### src/rtl/onehot_dispatch_decoder_if.sv
// rtl/onehot_dispatch_decoder_if.sv - request/target/status bundle for the one-hot dispatch decoder
//
// Purpose: groups the index handshake, the per-target select/ack lines and the
// completion status of onehot_dispatch_decoder.
// Signals:
//   in_valid, in_idx[IDX_LEN]  : request index from the arbitration stage
//   in_ready                   : decoder can accept an index this cycle
//   sel[OUT_LEN]               : registered one-hot select to the targets
//   ack[OUT_LEN]               : per-target acknowledge, level-sampled
//   busy, done, done_idx, err  : transaction status
// Modports: slave = the decoder, master = the requester/target side.
interface onehot_dispatch_decoder_if #(
    parameter int OUT_LEN = 8,
    parameter int IDX_LEN = 3
);
    logic               in_valid;
    logic               in_ready;
    logic [IDX_LEN-1:0] in_idx;
    logic [OUT_LEN-1:0] sel;
    logic [OUT_LEN-1:0] ack;
    logic               busy;
    logic               done;
    logic [IDX_LEN-1:0] done_idx;
    logic               err;

    modport slave (
        input  in_valid, in_idx, ack,
        output in_ready, sel, busy, done, done_idx, err
    );

    modport master (
        output in_valid, in_idx, ack,
        input  in_ready, sel, busy, done, done_idx, err
    );
endinterface

### src/rtl/onehot_dispatch_decoder.sv
// rtl/onehot_dispatch_decoder.sv - binary index to held one-hot select with ack-based completion
//
// Purpose: accepts a binary target index over a valid/ready handshake, drives a
// registered one-hot select to that target until it acknowledges, then pulses
// done. Out-of-range indices pulse err without selecting anything.
// Optional feature: define DISPATCH_TIMEOUT_EN to abort a transaction with err
// after TIMEOUT ACTIVE cycles without the matching ack.
// Ports:
//   clk     : rising-edge clock
//   rst_n   : asynchronous active-low reset
//   enable  : permits acceptance of new requests
//   bus     : onehot_dispatch_decoder_if.slave (handshake, sel/ack, status)
module onehot_dispatch_decoder #(
    parameter int OUT_LEN = 8,
    parameter int IDX_LEN = 3,
    parameter int TIMEOUT = 15
) (
    input  logic clk,
    input  logic rst_n,
    input  logic enable,
    onehot_dispatch_decoder_if.slave bus
);

    typedef enum logic {
        IDLE   = 1'b0,
        ACTIVE = 1'b1
    } state_t;

    localparam logic [IDX_LEN:0] OUT_LIM = (IDX_LEN + 1)'(OUT_LEN);

    state_t             state;
    logic [IDX_LEN-1:0] idx_q;
    logic [OUT_LEN-1:0] sel_q;
    logic               busy_q;
    logic               done_q;
    logic               err_q;
    logic [IDX_LEN-1:0] done_idx_q;

    logic accept;
    logic in_range;
    logic ack_hit;
    logic timeout_hit;

    // rst_n gates in_ready so nothing looks acceptable while reset is held.
    assign bus.in_ready = rst_n && enable && (state == IDLE);
    assign accept       = bus.in_valid && bus.in_ready;
    assign in_range     = {1'b0, bus.in_idx} < OUT_LIM;

    // sel_q is exactly one-hot on the latched index while ACTIVE, so masking
    // ack with it picks out ack[idx_q] and ignores every other bit.
    assign ack_hit = |(bus.ack & sel_q);

`ifdef DISPATCH_TIMEOUT_EN
    localparam int CNT_W = $clog2(TIMEOUT + 1);

    logic [CNT_W-1:0] cnt;

    // The count of ack-less ACTIVE cycles already completed; the cycle that
    // would bring it to TIMEOUT is the one that aborts.
    assign timeout_hit = (state == ACTIVE) && (cnt == CNT_W'(TIMEOUT - 1));

    always_ff @(posedge clk or negedge rst_n) begin
        if (!rst_n) begin
            cnt <= '0;
        end else if (accept) begin
            cnt <= '0;
        end else if (state == ACTIVE && !ack_hit && !timeout_hit) begin
            cnt <= cnt + 1'b1;
        end
    end
`else
    logic unused_timeout_cfg;

    assign timeout_hit        = 1'b0;
    assign unused_timeout_cfg = ^TIMEOUT;
`endif

    always_ff @(posedge clk or negedge rst_n) begin
        if (!rst_n) begin
            state      <= IDLE;
            idx_q      <= '0;
            sel_q      <= '0;
            busy_q     <= 1'b0;
            done_q     <= 1'b0;
            err_q      <= 1'b0;
            done_idx_q <= '0;
        end else begin
            done_q <= 1'b0;
            err_q  <= 1'b0;
            case (state)
                IDLE: begin
                    if (accept) begin
                        if (in_range) begin
                            idx_q  <= bus.in_idx;
                            sel_q  <= OUT_LEN'(1) << bus.in_idx;
                            busy_q <= 1'b1;
                            state  <= ACTIVE;
                        end else begin
                            err_q      <= 1'b1;
                            done_idx_q <= bus.in_idx;
                        end
                    end
                end
                ACTIVE: begin
                    // An ack in the timeout cycle still completes normally.
                    if (ack_hit) begin
                        sel_q      <= '0;
                        busy_q     <= 1'b0;
                        done_q     <= 1'b1;
                        done_idx_q <= idx_q;
                        state      <= IDLE;
                    end else if (timeout_hit) begin
                        sel_q      <= '0;
                        busy_q     <= 1'b0;
                        err_q      <= 1'b1;
                        done_idx_q <= idx_q;
                        state      <= IDLE;
                    end
                end
                default: begin
                    state <= IDLE;
                end
            endcase
        end
    end

    assign bus.sel      = sel_q;
    assign bus.busy     = busy_q;
    assign bus.done     = done_q;
    assign bus.err      = err_q;
    assign bus.done_idx = done_idx_q;

endmodule
### src/flat_wrapper.sv
// flat-port wrapper written by rule: the top's interface ports become plain ports
module onehot_dispatch_decoder_flat 
#(
    parameter int OUT_LEN = 8,
    parameter int IDX_LEN = 3,
    parameter int TIMEOUT = 15
)
  (clk, rst_n, enable, bus_in_valid, bus_in_idx, bus_ack, bus_in_ready, bus_sel, bus_busy, bus_done, bus_done_idx, bus_err);
  onehot_dispatch_decoder_if #(.OUT_LEN(OUT_LEN), .IDX_LEN(IDX_LEN)) bus_i ();
  input  logic clk;
  input  logic rst_n;
  input  logic enable;
  input wire logic [$bits(bus_i.in_valid)-1:0] bus_in_valid;
  input wire logic [$bits(bus_i.in_idx)-1:0] bus_in_idx;
  input wire logic [$bits(bus_i.ack)-1:0] bus_ack;
  output wire logic [$bits(bus_i.in_ready)-1:0] bus_in_ready;
  output wire logic [$bits(bus_i.sel)-1:0] bus_sel;
  output wire logic [$bits(bus_i.busy)-1:0] bus_busy;
  output wire logic [$bits(bus_i.done)-1:0] bus_done;
  output wire logic [$bits(bus_i.done_idx)-1:0] bus_done_idx;
  output wire logic [$bits(bus_i.err)-1:0] bus_err;
  assign bus_i.in_valid = bus_in_valid;
  assign bus_i.in_idx = bus_in_idx;
  assign bus_i.ack = bus_ack;
  assign bus_in_ready = bus_i.in_ready;
  assign bus_sel = bus_i.sel;
  assign bus_busy = bus_i.busy;
  assign bus_done = bus_i.done;
  assign bus_done_idx = bus_i.done_idx;
  assign bus_err = bus_i.err;
  onehot_dispatch_decoder #(.OUT_LEN(OUT_LEN), .IDX_LEN(IDX_LEN), .TIMEOUT(TIMEOUT)) u_core (.clk(clk), .rst_n(rst_n), .enable(enable), .bus(bus_i));
endmodule
### config.mk
export PLATFORM = ihp-sg13g2
export DESIGN_NAME = onehot_dispatch_decoder_flat
export DESIGN_NICKNAME = d
export VERILOG_FILES = /design/src/rtl/onehot_dispatch_decoder_if.sv /design/src/rtl/onehot_dispatch_decoder.sv /design/src/flat_wrapper.sv
export SDC_FILE = /design/constraint.sdc
export NUM_CORES = 1
export LEC_CHECK = 0
export ABC_AREA = 1
export BUFFER_PORTS_ARGS = -buffer_cell sg13g2_buf_2
export CAP_MARGIN = 10
export CORE_AREA = 35 35 102 105
export DETAILED_ROUTE_END_ITERATION = 12
export DIE_AREA = 0 0 137 140
export GPL_TIMING_DRIVEN = 0
export HOLD_SLACK_MARGIN = 0.1
export PLACE_DENSITY_LB_ADDON = 0.12
export SKIP_CTS_REPAIR_TIMING = 1
export SLEW_MARGIN = 20
export SYNTH_ARGS = -nofsm -noshare
export SYNTH_HDL_FRONTEND = slang
export SYNTH_SLANG_ARGS = --single-unit
### constraint.sdc
create_clock -name clk -period 0.8 [get_ports clk]
set_input_delay 0.12 -clock clk [delete_from_list [all_inputs] [get_ports clk]]
set_output_delay 0.12 -clock clk [all_outputs]
set_load 0.01 [all_outputs]
# [Word level (Yosys, flattened, before mapping)]
# Cells that the tools add are included.
[word_totals] reg_bits=17 inputBits=15 output_inout_bits=15
[classes] eq_ne=2 shifts=1 mux=13 bitwise=2 reduce_logical=7
[ops] operator="2-to-1 mux 8 bit" n=2
[ops] operator="one-hot mux 8 bit (2 select lines)" n=1
[ops] operator="AND 8 bit" n=1
[ops] operator="OR reduction 8 bit" n=1
[ops] operator="<< shifter 1 x 3 -> 8 bit, first input constant" n=1
[ops] operator="2-to-1 mux 1 bit" n=6
[ops] operator="2-to-1 mux 3 bit" n=2
[ops] operator="AND reduction 2 bit" n=3
[ops] operator="one-hot mux 1 bit (2 select lines)" n=2
[ops] operator="logical AND 1 bit" n=3
[ops] operator="inequality test 2 x 1 -> 1 bit, second input constant" n=1
[ops] operator="inequality test 2 bit, second input constant" n=1
[ops] operator="inverter 1 bit" n=1

# [Longest topological paths before layout]
# Gate-level depths: netlist of run 1.
[logic_depth] ltp_word=5 ltp_mapped=8 depth_no_buf=7

# [Least setup slack after synthesis of run 1]
# Ideal clock, no wire load.
[synth_timing] path_kind="reg-to-reg" from="reg u_core.state" to="reg u_core.done_idx_q[0], in the netlist u_core.bus.done_idx[0]" setup_ps=120 arrival_time_ps=741 required_time_ps=680 path_slack_ps=-60 stages_incl_launch_ff=8 n_path_buf=2 path_cell_list="dfrbpq_1 -> nand2_1 -> nor2b_1 -> nand3_1 -> buf_2 -> buf_4 -> nand3_1 -> nand2_1"
[synth_between] elab_chain_cells=2
[synth_lines] element="start: declaration" line="onehot_dispatch_decoder.sv:31" source="state_t state;"
[synth_lines] element="start signal: assignment" line="onehot_dispatch_decoder.sv:80" source="state <= IDLE;"
[synth_lines] element="start signal: assignment" line="onehot_dispatch_decoder.sv:97" source="state <= ACTIVE;"
[synth_lines] element="start signal: assignment" line="onehot_dispatch_decoder.sv:111" source="state <= IDLE;"
[synth_lines] element="inequality test 2 bit (no source line)"
[synth_lines] element="AND reduction 2 bit (no source line) *"
[synth_lines] element="end signal: assignment" line="onehot_dispatch_decoder.sv:100" source="done_idx_q <= bus.in_idx;"
[synth_lines] element="end signal: assignment" line="onehot_dispatch_decoder.sv:110" source="done_idx_q <= idx_q;"
[synth_lines] element="end signal: assignment" line="onehot_dispatch_decoder.sv:116" source="done_idx_q <= idx_q;"
[synth_lines] element="end: declaration" line="onehot_dispatch_decoder.sv:37" source="logic [IDX_LEN-1:0] done_idx_q;"
# Mark *: on every way between the ends. The rest lies on a longest branch, timed or not.
# A chain may end at the register's enable or synchronous reset.

# [Worst setup path in the final report of run 1]
[layout_timing] from="reg u_core.state" to="reg u_core.sel_q[5], in the netlist u_core.bus.sel[5]"
[layout_between] elab_chain_cells=5 word_cells_on_any_way=7 cone_classes="eq/ne (2); mux (1); bitwise (1); reduce/logical (3)"
[layout_lines] element="inverter 1 bit (no source line)"
[layout_lines] element="logical AND 1 bit" line="onehot_dispatch_decoder.sv:45" source="assign bus.in_ready = rst_n && enable && (state == IDLE);"
[layout_lines] element="logical AND 1 bit" line="onehot_dispatch_decoder.sv:46" source="assign accept = bus.in_valid && bus.in_ready;"
[layout_lines] element="inequality test 2 x 1 -> 1 bit (no source line)"
[layout_lines] element="AND reduction 2 bit (no source line)"
[layout_lines] element="end signal: assignment" line="onehot_dispatch_decoder.sv:95" source="sel_q <= OUT_LEN'(1) << bus.in_idx;"
[layout_lines] element="end: declaration" line="onehot_dispatch_decoder.sv:33" source="logic [OUT_LEN-1:0] sel_q;"
# Several ways; a longest one is shown, not always the timed one.

==> results of run 1 <==
## flip-flops by register name, summed over array words and instances, names as in the netlist
| register | flops |
|---|---|
| u_core.bus.done_idx | 3 |
| u_core.bus.busy | 1 |
| u_core.state | 1 |
| u_core.bus.sel | 8 |
| u_core.idx_q | 3 |
| u_core.bus.done | 1 |
## metrics by stage
| step | total power, mW | hold WS [ps] | instance area (sq um) | std cells |
|---|---|---|---|---|
| global placement | 2.58 | 277 | 1770 | 128 |
| finish | 3.45 | 130 | 2240 | 159 |
| global route | 3.66 | 112 | 2240 | 159 |
| CTS | 2.95 | 78.4 | 1880 | 143 |
| detailed placement | 2.62 | 282 | 1820 | 135 |
| floorplan | 2.21 | 217 | 1520 | 100 |
## Yosys cell counts (all sizes together)
cell type,n
buf,4
nand4,1
nor3,8
inv,6
nor2,1
and3,1
tielo,1
nand2,45
nor2b,1
dfrbpq,17
nand3,12
o21ai,3
## worst paths after layout
kind / from / end / slack, ps / cells past startpoint
max: u_core.state$_DFF_PN0_ / u_core.bus.sel[5]$_DFFE_PN0P_ / -150 / 9
min: bus_in_idx[2] / u_core.idx_q[2]$_DFFE_PN0P_ / 130 / 3
max reg2reg: u_core.state$_DFF_PN0_ / u_core.bus.sel[5]$_DFFE_PN0P_ / -150 / 9
min reg2reg: u_core.idx_q[0]$_DFFE_PN0P_ / u_core.idx_q[0]$_DFFE_PN0P_ / 290 / 2
max in group asynchronous: rst_n / u_core.bus.sel[7]$_DFFE_PN0P_ / 320 / 2
min in group asynchronous: rst_n / u_core.bus.sel[6]$_DFFE_PN0P_ / 220 / 2
## layout make-up
| class | count | area, sq um | area share (%) |
|---|---|---|---|
| flip-flops and latches | 17 | 849 | 38.0 |
| multi-input cells | 72 | 655 | 29.3 |
| repair buffers | 51 | 564 | 25.2 |
| plain buffers | 4 | 54.4 | 2.43 |
| clock buffers | 5 | 45.4 | 2.03 |
| inverters | 6 | 45.4 | 2.03 |
| clock inverters | 3 | 16.3 | 0.730 |
| tie cells | 1 | 7.26 | 0.324 |
## power groups by stage
stage	Sequential [mW]	Combinational [mW]	Clock, mW
after floorplan	1.79	0.422	0
after global placement	1.76	0.823	0
after detailed placement	1.76	0.863	0
after CTS	1.74	0.866	0.346
after global routing	1.81	1.47	0.377
final	1.78	1.33	0.332
## logic make-up (layout without fill, tap and decap cells)
group | after synthesis | in the layout | share of synthesized area (%)
buffers and inverters | 10 | 69 | 6.00
other | 1 | 1 | 0.480
DFF | 17 | 17 | 55.0
AOI/OAI and AO/OA | 3 | 3 | 1.80
and+or+nand+nor | 69 | 69 | 36.7
## worst register-to-register path: cells and delay by family (launching register included)
kind,cells,stage delay (ps)
AND/OR/NAND/NOR,5,290
flip-flops,1,250
buffers and inverters,4,320
## routing by layer
metal	global-route usage, %	vias to the layer above
Metal5	0	-
Metal4	0	0
Metal3	5.04	4
Metal2	5.30	331
Metal1	-	451
==> key figures, run 1 <==
Logic synthesis
  • Yosys reg bits: 17
  • Post-Syn Area per Cell: 15.1 sq um
  • Mapped Cells: 100
  • Mapped Area: 1510 sq um
  • Synth top area cells: dfrbpq_1 55%, nand2_1 21%, nand3_1 7.2%
  • Top-area cell type share of the netlist area: 55.0%
  • Synth cell types: 16
  • Dominant cell type by area after synthesis: dfrbpq_1
  • Register area share after synthesis: 55.0%
  • Synthesized Nets: 115
  • Synth warn: 1

Finish
  • N_diodes: 0
  • Area Overhead vs Synth: 47.8%
  • Most frequent cells in the layout: 34 x buf_2, 24 x nand2_1, 21 x nand2_2
  • Leading cell type in the layout, fill and taps excluded: buf_2
  • Final design utilization: 52.2%
  • Share of cells above drive strength 1: 47.8%
  • Filler cells: 268
  • Nets: 173

Critical path
  • Crit Path Class: register to register
  • CP Data Required Time: 880 ps
  • CP dominant cell by count: nand2_2
  • Crit path cell chain: inv_8, nand4_1, buf_4, buf_8, nand2_2, nand2_2, buf_8, nand2_2, nand2_2
  • Bufs and invs on worst path: 4
  • CP top delay family: buffers and inverters
  • Highest-delay cell along the critical path: dfrbpq_2
  • Startpoint Class: register
  • CP arrival: 1030 ps
  • CP max FO: 8
  • Crit. End Element: register
  • Max incr delay on CP: 250 ps

Detailed routing
  • Metal4 routed WL: 11 microns
  • Routed len/inst: 24.2 microns
  • DR DRC count: 0
  • Avg Vias per Cell: 4.94
  • Final wirelength: 3.84 mm
  • DRT iter0 DRCs: 13
  • Metal2 WL: 2.02 mm
  • Drt first pass iters: 4
  • Via count: 786
  • Metal3 WL: 1.82 mm
  • Max layer used: Metal4
  • DRT antenna net count: 0

STA
  • Max-fanout violation count: 0
  • Fin. Hold Viols: 0
  • Final setup TNS: -1820 ps
  • Achievable frequency: 1050 MHz
  • Fin crit period: 949 ps
  • Skew final: 3.81 ps
  • Final Max Tran Viols: 0
  • Setup WS post-layout: -149 ps
  • Fin crit share: 119%
  • Worst slew pin tran: 129 ps
  • RSZ-0062 raised after global routing: yes
  • Final setup viols: 16
  • Relative slew margins: 94.9%

Run status
  • Status: finished with violations
  • Violated checks: setup timing

CTS
  • CTS tree: built
  • Total CTS buffers: 5
  • Longest Clk Path Bufs: 2
  • H-tree levels: 2
  • Worst-Skew Late Latency: 190 ps
  • CTS Root Cell: buf_2
  • Reg clk slew, reported paths: 50 ps
  • Clock sinks: 17

Place
  • Post-DP HPWL: 2.93 mm
  • Placer Congestion: 0.512
  • # port buffers: 28
  • Place WS: -784 ps

Global routing
  • Total track usage: 2.58%
  • Antenna violations before repair: 0
  • First-pass GRT wire length: 5.33 mm
  • Vias in the first global route: 823
  • Largest net degree at the start of global routing: 9
  • GRT overflow: 0

Pwr
  • Gate power share: 38.7%
  • Worst vdd ir: 0.0102 V
  • Internal: 2.50 mW
  • Sw Pwr: 0.952 mW
  • LEAKAGE: 140 nW
  • Sequential Power Share: 51.7%
  • Clk pwr share: 9.6%
  • PD cells: 1540 nW/um^2
  • Sw Ratio: 27.6%

Floorplanning
  • Die H: 140 microns
  • Ports: 30
  • Initial Util: 35.3%
  • # rows: 17
  • Die X: 137 microns
  • Total die area: 19200 sq um
  • Core area: 4290 sq um
  • Well Taps: 0

Hold path
  • HP Class: primary input to register

Flow run
  • Total of max-cap violations: 0
(Power assumes the default switching activity.)
==> run 2, diff against run 1 <==
--- a/config.mk
+++ b/config.mk
@@ -8,9 +8,9 @@
 export ABC_AREA = 1
 export BUFFER_PORTS_ARGS = -buffer_cell sg13g2_buf_2
 export CAP_MARGIN = 10
-export CORE_AREA = 35 35 102 105
+export CORE_AREA = 25 25 88 91
 export DETAILED_ROUTE_END_ITERATION = 12
-export DIE_AREA = 0 0 137 140
+export DIE_AREA = 0 0 113 116
 export GPL_TIMING_DRIVEN = 0
 export HOLD_SLACK_MARGIN = 0.1
 export PLACE_DENSITY_LB_ADDON = 0.12
==> constraint.sdc (replaced) <==
create_clock -name clk -period 1.21 [get_ports clk]
set_input_delay 0.1815 -clock clk [delete_from_list [all_inputs] [get_ports clk]]
set_output_delay 0.1815 -clock clk [all_outputs]
set_load 0.01 [all_outputs]
==> key figures, run 2 (same netlist as run 1, synthesis figures left out) <==
Run status
  • Status: finished, final reports clean

Global routing
  • Antenna violations before repair: 0 (unchanged)
  • GRT overflow: 0 (unchanged)
  • Vias in the first global route: 787 (-4.4%)
  • Total track usage: 3.54% (+0.95 points)
  • First-pass GRT wire length: 4.80 mm (-10%)
  • Largest net degree at the start of global routing: 9 (unchanged)

STA
  • Skew final: 7.71 ps (+3.90 ps)
  • Relative slew margins: 91.5% (-3.4 points)
  • Setup WS post-layout: 82.5 ps (+232 ps)
  • Fin. Hold Viols: 0 (unchanged)
  • Final Max Tran Viols: 0 (unchanged)
  • Worst slew pin tran: 214 ps (+85.5 ps)
  • Fin crit period: 1130 ps (+178 ps)
  • Final setup viols: 0 (-16)
  • Hold Slack: 182 ps (+52.1 ps)
  • Achievable frequency: 887 MHz (-16%)
  • Fin crit share: 93.2% (-25 points)
  • Max-fanout violation count: 0 (unchanged)

Pwr
  • Worst vdd ir: 0.00721 V (-29%)
  • LEAKAGE: 133 nW (-4.6%)
  • PD cells: 1020 nW/um^2 (-34%)

Floorplanning
  • Core area: 4010 sq um (-6.5%)
  • Die H: 116 microns (-17%)
  • Ports: 30 (unchanged)
  • # rows: 17 (unchanged)
  • Well Taps: 0 (unchanged)
  • Die X: 113 microns (-18%)
  • Total die area: 13100 sq um (-32%)
  • Initial Util: 37.7% (+2.4 points)

Critical path
  • Max incr delay on CP: 240 ps (about the same)
  • Critical path depth: 9 (unchanged)
  • CP top delay family: buffers and inverters
  • FF-to-FF path depth: 9 (unchanged)
  • R2R setup slack: 80 ps (+230 ps)
  • Reg2Reg Capture Point: u_core.bus.sel[3]$_DFFE_PN0P_
  • Crit. End Element: register
  • Bufs and invs on worst path: 4 (unchanged)
  • Startpoint Class: register
  • Crit Path Class: register to register
  • CP arrival: 1200 ps (+170 ps)
  • R2R Path Start: u_core.state$_DFF_PN0_
  • Crit path cell chain: buf_1, nand2_1, nor2b_1, nand3_1, buf_2, buf_4, buf_1, nand3_1, nand2_1
  • CP Data Required Time: 1280 ps (+400 ps)
  • Highest-delay cell along the critical path: dfrbpq_2
  • CP max FO: 8 (unchanged)

Finish
  • Max FFs per register: 8 (unchanged)
  • Leading cell type in the layout, fill and taps excluded: nand2_1
  • Nets: 159 (-8.1%)
  • Fin cells: 145 (-8.8%)
  • Share of cells above drive strength 1: 30.3% (-17 points)
  • N_diodes: 0 (unchanged)
  • Area Overhead vs Synth: 25.8%
  • Most frequent cells in the layout: 43 x nand2_1, 38 x buf_2, 16 x dfrbpq_1

Detailed routing
  • Via count: 743 (-5.5%)
  • DR DRC count: 0 (unchanged)
  • Avg Vias per Cell: 5.12 (+3.7%)
  • DRT antenna net count: 0 (unchanged)
  • Final wirelength: 3.18 mm (-17%)
  • DRT iter0 DRCs: 35 (+22)
  • Routed len/inst: 22.0 microns (-9.2%)
  • Drt first pass iters: 4 (unchanged)

Place
  • # port buffers: 28 (unchanged)
  • Placer Congestion: 0.506 (-1.3%)
  • Place WS: -305 ps (+479 ps)
  • DP Cell Count: 135 (unchanged)
  • Post-DP HPWL: 2.55 mm (-13%)

CTS
  • Reg clk slew, reported paths: 60 ps (about the same)
  • Clock sinks: 17 (unchanged)
  • Longest Clk Path Bufs: 2 (unchanged)
  • Worst-Skew Late Latency: 190 ps (about the same)
  • H-tree levels: 2 (unchanged)
  • CTS tree: built
  • Total CTS buffers: 5 (unchanged)
  • CTS Root Cell: buf_2

Hold path
  • Worst Hold Path EP: u_core.idx_q[2]$_DFFE_PN0P_
  • Hold_sp: bus_in_idx[2]
  • HP Class: primary input to register
  • Hold Path Stages: 3 (unchanged)

Flow run
  • Total of max-cap violations: 0 (unchanged)
-- run 2: changes by cell type in the layout (fill, tap and decap cells not counted) --
cell           delta
buf_1             -9
buf_16            -1
buf_2             +4
buf_4             -1
buf_8             -6
dfrbpq_1          +8
dfrbpq_2          -8
dlygate4sd3_1     -1
nand2_1          +19
nand2_2          -19
nor2b_1           +1
nor2b_2           -1
-- run 2: where the power goes --
group / internal, mW / switching [mW]
clock network: 0.0894 / 0.129
logic: 0.255 / 0.314
registers: 1.06 / 0.0865
-- run 2: final cells by class --
class                           count  area [sq um]
Fill cell                         274          2110
Sequential cell                    17           835
Multi-Input combinational cell     72           582
Timing Repair Buffer               37           327
Clock buffer                        5          45.4
Buffer                              4          45.4
Inverter                            6          45.4
Clock inverter                      3          16.3
Tie cell                            1          7.26
-- run 2: how the worst max path moves through the flow --
stage	from	endpoint	slack [ps]
final	u_core.state$_DFF_PN0_	u_core.bus.sel[3]$_DFFE_PN0P_	80
after global routing	u_core.state$_DFF_PN0_	u_core.bus.sel[1]$_DFFE_PN0P_	-4
after CTS	u_core.state$_DFF_PN0_	u_core.bus.sel[1]$_DFFE_PN0P_	-150
after detailed placement	rst_n	u_core.bus.sel[7]$_DFFE_PN0P_	-310
after global placement	rst_n	u_core.bus.sel[7]$_DFFE_PN0P_	20
after floorplan	u_core.state$_DFF_PN0_	u_core.bus.done_idx[0]$_DFFE_PN0P_	350
-- run 2: metrics by stage --
step / cell area (sq um) / utilization (%) / setup TNS, ps / power, mW
2_1_floorplan: 1510 / - / 0 / 1.46
3_3_place_gp: 1770 / 44.1 / 0 / 1.69
3_5_place_dp: 1820 / 45.3 / -2530 / 1.72
4_1_cts: 1880 / 46.9 / -1170 / 1.94
5_1_grt: 1900 / 47.5 / -7.50 / 2.07
6_report: 1900 / 47.5 / 0 / 1.93
-- run 2: worst min-delay path: stages --
cell and delay (ps):
buf_2 60, inv_1 40, o21ai_1 60
-- run 2: per-layer routing --
layer   up-vias  GRT usage [%]  routed length, microns
Metal3        6           6.83                    1610
Metal1      421              -                       -
Metal4        0              0                      12
Metal2      316           7.31                    1560
Metal5        -              0                       0
==> run 3, diff against run 2 <==
--- a/config.mk
+++ b/config.mk
@@ -9,6 +9,7 @@
 export BUFFER_PORTS_ARGS = -buffer_cell sg13g2_buf_2
 export CAP_MARGIN = 10
 export CORE_AREA = 25 25 88 91
+export CTS_BUF_LIST = sg13g2_buf_4
 export DETAILED_ROUTE_END_ITERATION = 12
 export DIE_AREA = 0 0 113 116
 export GPL_TIMING_DRIVEN = 0
==> key figures, run 3 (same netlist as run 1, synthesis figures left out) <==
STA
  • Relative slew margins: 91.2% (-0.21 points)
  • Final setup TNS: 0 ps (unchanged)
  • Fin crit period: 1130 ps (-1.17 ps)
  • Worst slew pin tran: 220 ps (+5.33 ps)
  • Final setup viols: 0 (unchanged)
  • Hold Slack: 190 ps (+8.03 ps)
  • RSZ-0062 raised after global routing: no
  • Achievable frequency: 888 MHz (+0.10%)
  • Setup WS post-layout: 83.6 ps (+1.17 ps)
  • Skew final: 4.06 ps (-3.66 ps)
  • Fin crit share: 93.1% (-0.096 points)
  • Max-fanout violation count: 0 (unchanged)
  • Fin. Hold Viols: 0 (unchanged)
  • Final Max Tran Viols: 0 (unchanged)

Critical path
  • Max incr delay on CP: 230 ps (about the same)
  • CP top delay family: buffers and inverters
  • Highest-delay cell along the critical path: dfrbpq_2
  • CP arrival: 1200 ps (about the same)
  • Startpoint Class: register
  • Crit path cell chain: buf_1, nand2_1, nor2b_1, nand3_1, buf_2, buf_4, buf_1, nand3_1, nand2_1
  • Crit Path Class: register to register
  • Bufs and invs on worst path: 4 (unchanged)
  • CP max FO: 8 (unchanged)
  • CP Data Required Time: 1280 ps (about the same)
  • Crit. End Element: register

Pwr
  • LEAKAGE: 133 nW (-0.31%)
  • PD cells: 1040 nW/um^2 (+2.7%)
  • Sequential Power Share: 57.1% (-2.2 points)
  • Sw Pwr: 0.536 mW (+1.4%)
  • Clk pwr share: 14.6% (+3.3 points)
  • Sw Ratio: 26.6% (-0.73 points)
  • Gate power share: 28.3% (-1.1 points)
  • Worst vdd ir: 0.00726 V (+0.61%)
  • Internal: 1.48 mW (+5.2%)
  • Pwr Total: 2.02 mW (+4.2%)

Detailed routing
  • Via count: 744 (+0.13%)
  • DR DRC count: 0 (unchanged)
  • DRT antenna net count: 0 (unchanged)
  • Routed len/inst: 22.2 microns (+1.1%)
  • DRT iter0 DRCs: 31 (-11%)
  • Final wirelength: 3.22 mm (+1.1%)
  • Avg Vias per Cell: 5.13 (+0.13%)
  • Drt first pass iters: 4 (unchanged)

Global routing
  • Antenna violations before repair: 0 (unchanged)
  • Largest net degree at the start of global routing: 9 (unchanged)
  • Vias in the first global route: 787 (unchanged)
  • GRT overflow: 0 (unchanged)
  • First-pass GRT wire length: 4.80 mm (unchanged)
  • Total track usage: 3.54% (unchanged)

Hold path
  • HP Class: primary input to register

Finish
  • Final design utilization: 48.1% (+0.68 points)
  • Leading cell type in the layout, fill and taps excluded: nand2_1
  • Most frequent cells in the layout: 43 x nand2_1, 33 x buf_2, 16 x dfrbpq_1
  • Area Overhead vs Synth: 27.6%
  • Fin cells: 145 (unchanged)
  • Max FFs per register: 8 (unchanged)
  • N_diodes: 0 (unchanged)
  • Finished Cell Area: 1930 sq um (+1.4%)
  • Nets: 159 (unchanged)
  • Share of cells above drive strength 1: 30.3% (unchanged)

CTS
  • Reg clk slew, reported paths: 40 ps (-20 ps)
  • H-tree levels: 2 (unchanged)
  • CTS tree: built
  • Worst-Skew Late Latency: 190 ps (about the same)
  • Clock sinks: 17 (unchanged)
  • Longest Clk Path Bufs: 2 (unchanged)
  • CTS Root Cell: buf_4
  • Total CTS buffers: 5 (unchanged)

Flow run
  • Total of max-cap violations: 0 (unchanged)

Run status
  • Status: finished, final reports clean

Floorplanning
  • Core area: 4010 sq um (unchanged)
  • Total die area: 13100 sq um (unchanged)
  • Die H: 116 microns (unchanged)
  • Ports: 30 (unchanged)
  • # rows: 17 (unchanged)
  • Die X: 113 microns (unchanged)
  • Well Taps: 0 (unchanged)
  • Initial Util: 37.7% (unchanged)

Place
  • DP Cell Count: 135 (unchanged)
  • Placer Congestion: 0.506 (unchanged)
  • # port buffers: 28 (unchanged)
  • Post-DP Area: 1820 sq um (unchanged)
  • Post-DP HPWL: 2.55 mm (unchanged)
  • Place WS: -305 ps (unchanged)
run 3: changes by cell type in the layout (fill, tap and decap cells not counted):
cell,previous run,this run
buf_2,38,33
buf_4,2,7
run 3: worst min-delay path, cell delays in order:
cell and delay (ps):
buf_2 60, inv_1 40, o21ai_1 60
run 3: path summary, 6_finish.rpt:
check / slack [ps] / cells past startpoint / end / startpoint
min in group asynchronous: 300 / 2 / u_core.bus.sel[7]$_DFFE_PN0P_ / rst_n
setup / recovery: 80 / 9 / u_core.bus.sel[3]$_DFFE_PN0P_ / u_core.state$_DFF_PN0_
setup reg to reg: 80 / 9 / u_core.bus.sel[3]$_DFFE_PN0P_ / u_core.state$_DFF_PN0_
max in group asynchronous: 600 / 3 / u_core.bus.done$_DFF_PN0_ / rst_n
hold / removal: 190 / 3 / u_core.idx_q[2]$_DFFE_PN0P_ / bus_in_idx[2]
hold reg to reg: 290 / 2 / u_core.idx_q[2]$_DFFE_PN0P_ / u_core.idx_q[2]$_DFFE_PN0P_
run 3: layer usage:
metal	wire, microns	GRT usage (%)
Metal2	1580	7.31
Metal3	1620	6.83
Metal5	0	0
Metal4	18	0
run 3: power groups by stage:
stage	combinational (mW)	clock, mW	sequential (mW)
floorplan	0.280	0	1.18
global placement	0.531	0	1.16
detailed placement	0.557	0	1.16
CTS	0.561	0.304	1.16
global route	0.646	0.331	1.17
finish	0.570	0.294	1.15
run 3: area by class of cell:
| cell class | instances | area (sq um) |
|---|---|---|
| timing repair buffer | 37 | 327 |
| multi-input combinational | 72 | 582 |
| buffer | 4 | 45.4 |
| tie | 1 | 7.26 |
| clock buffer | 5 | 72.6 |
| inverter | 6 | 45.4 |
| fill | 268 | 2080 |
| sequential | 17 | 835 |
| clock inverter | 3 | 16.3 |
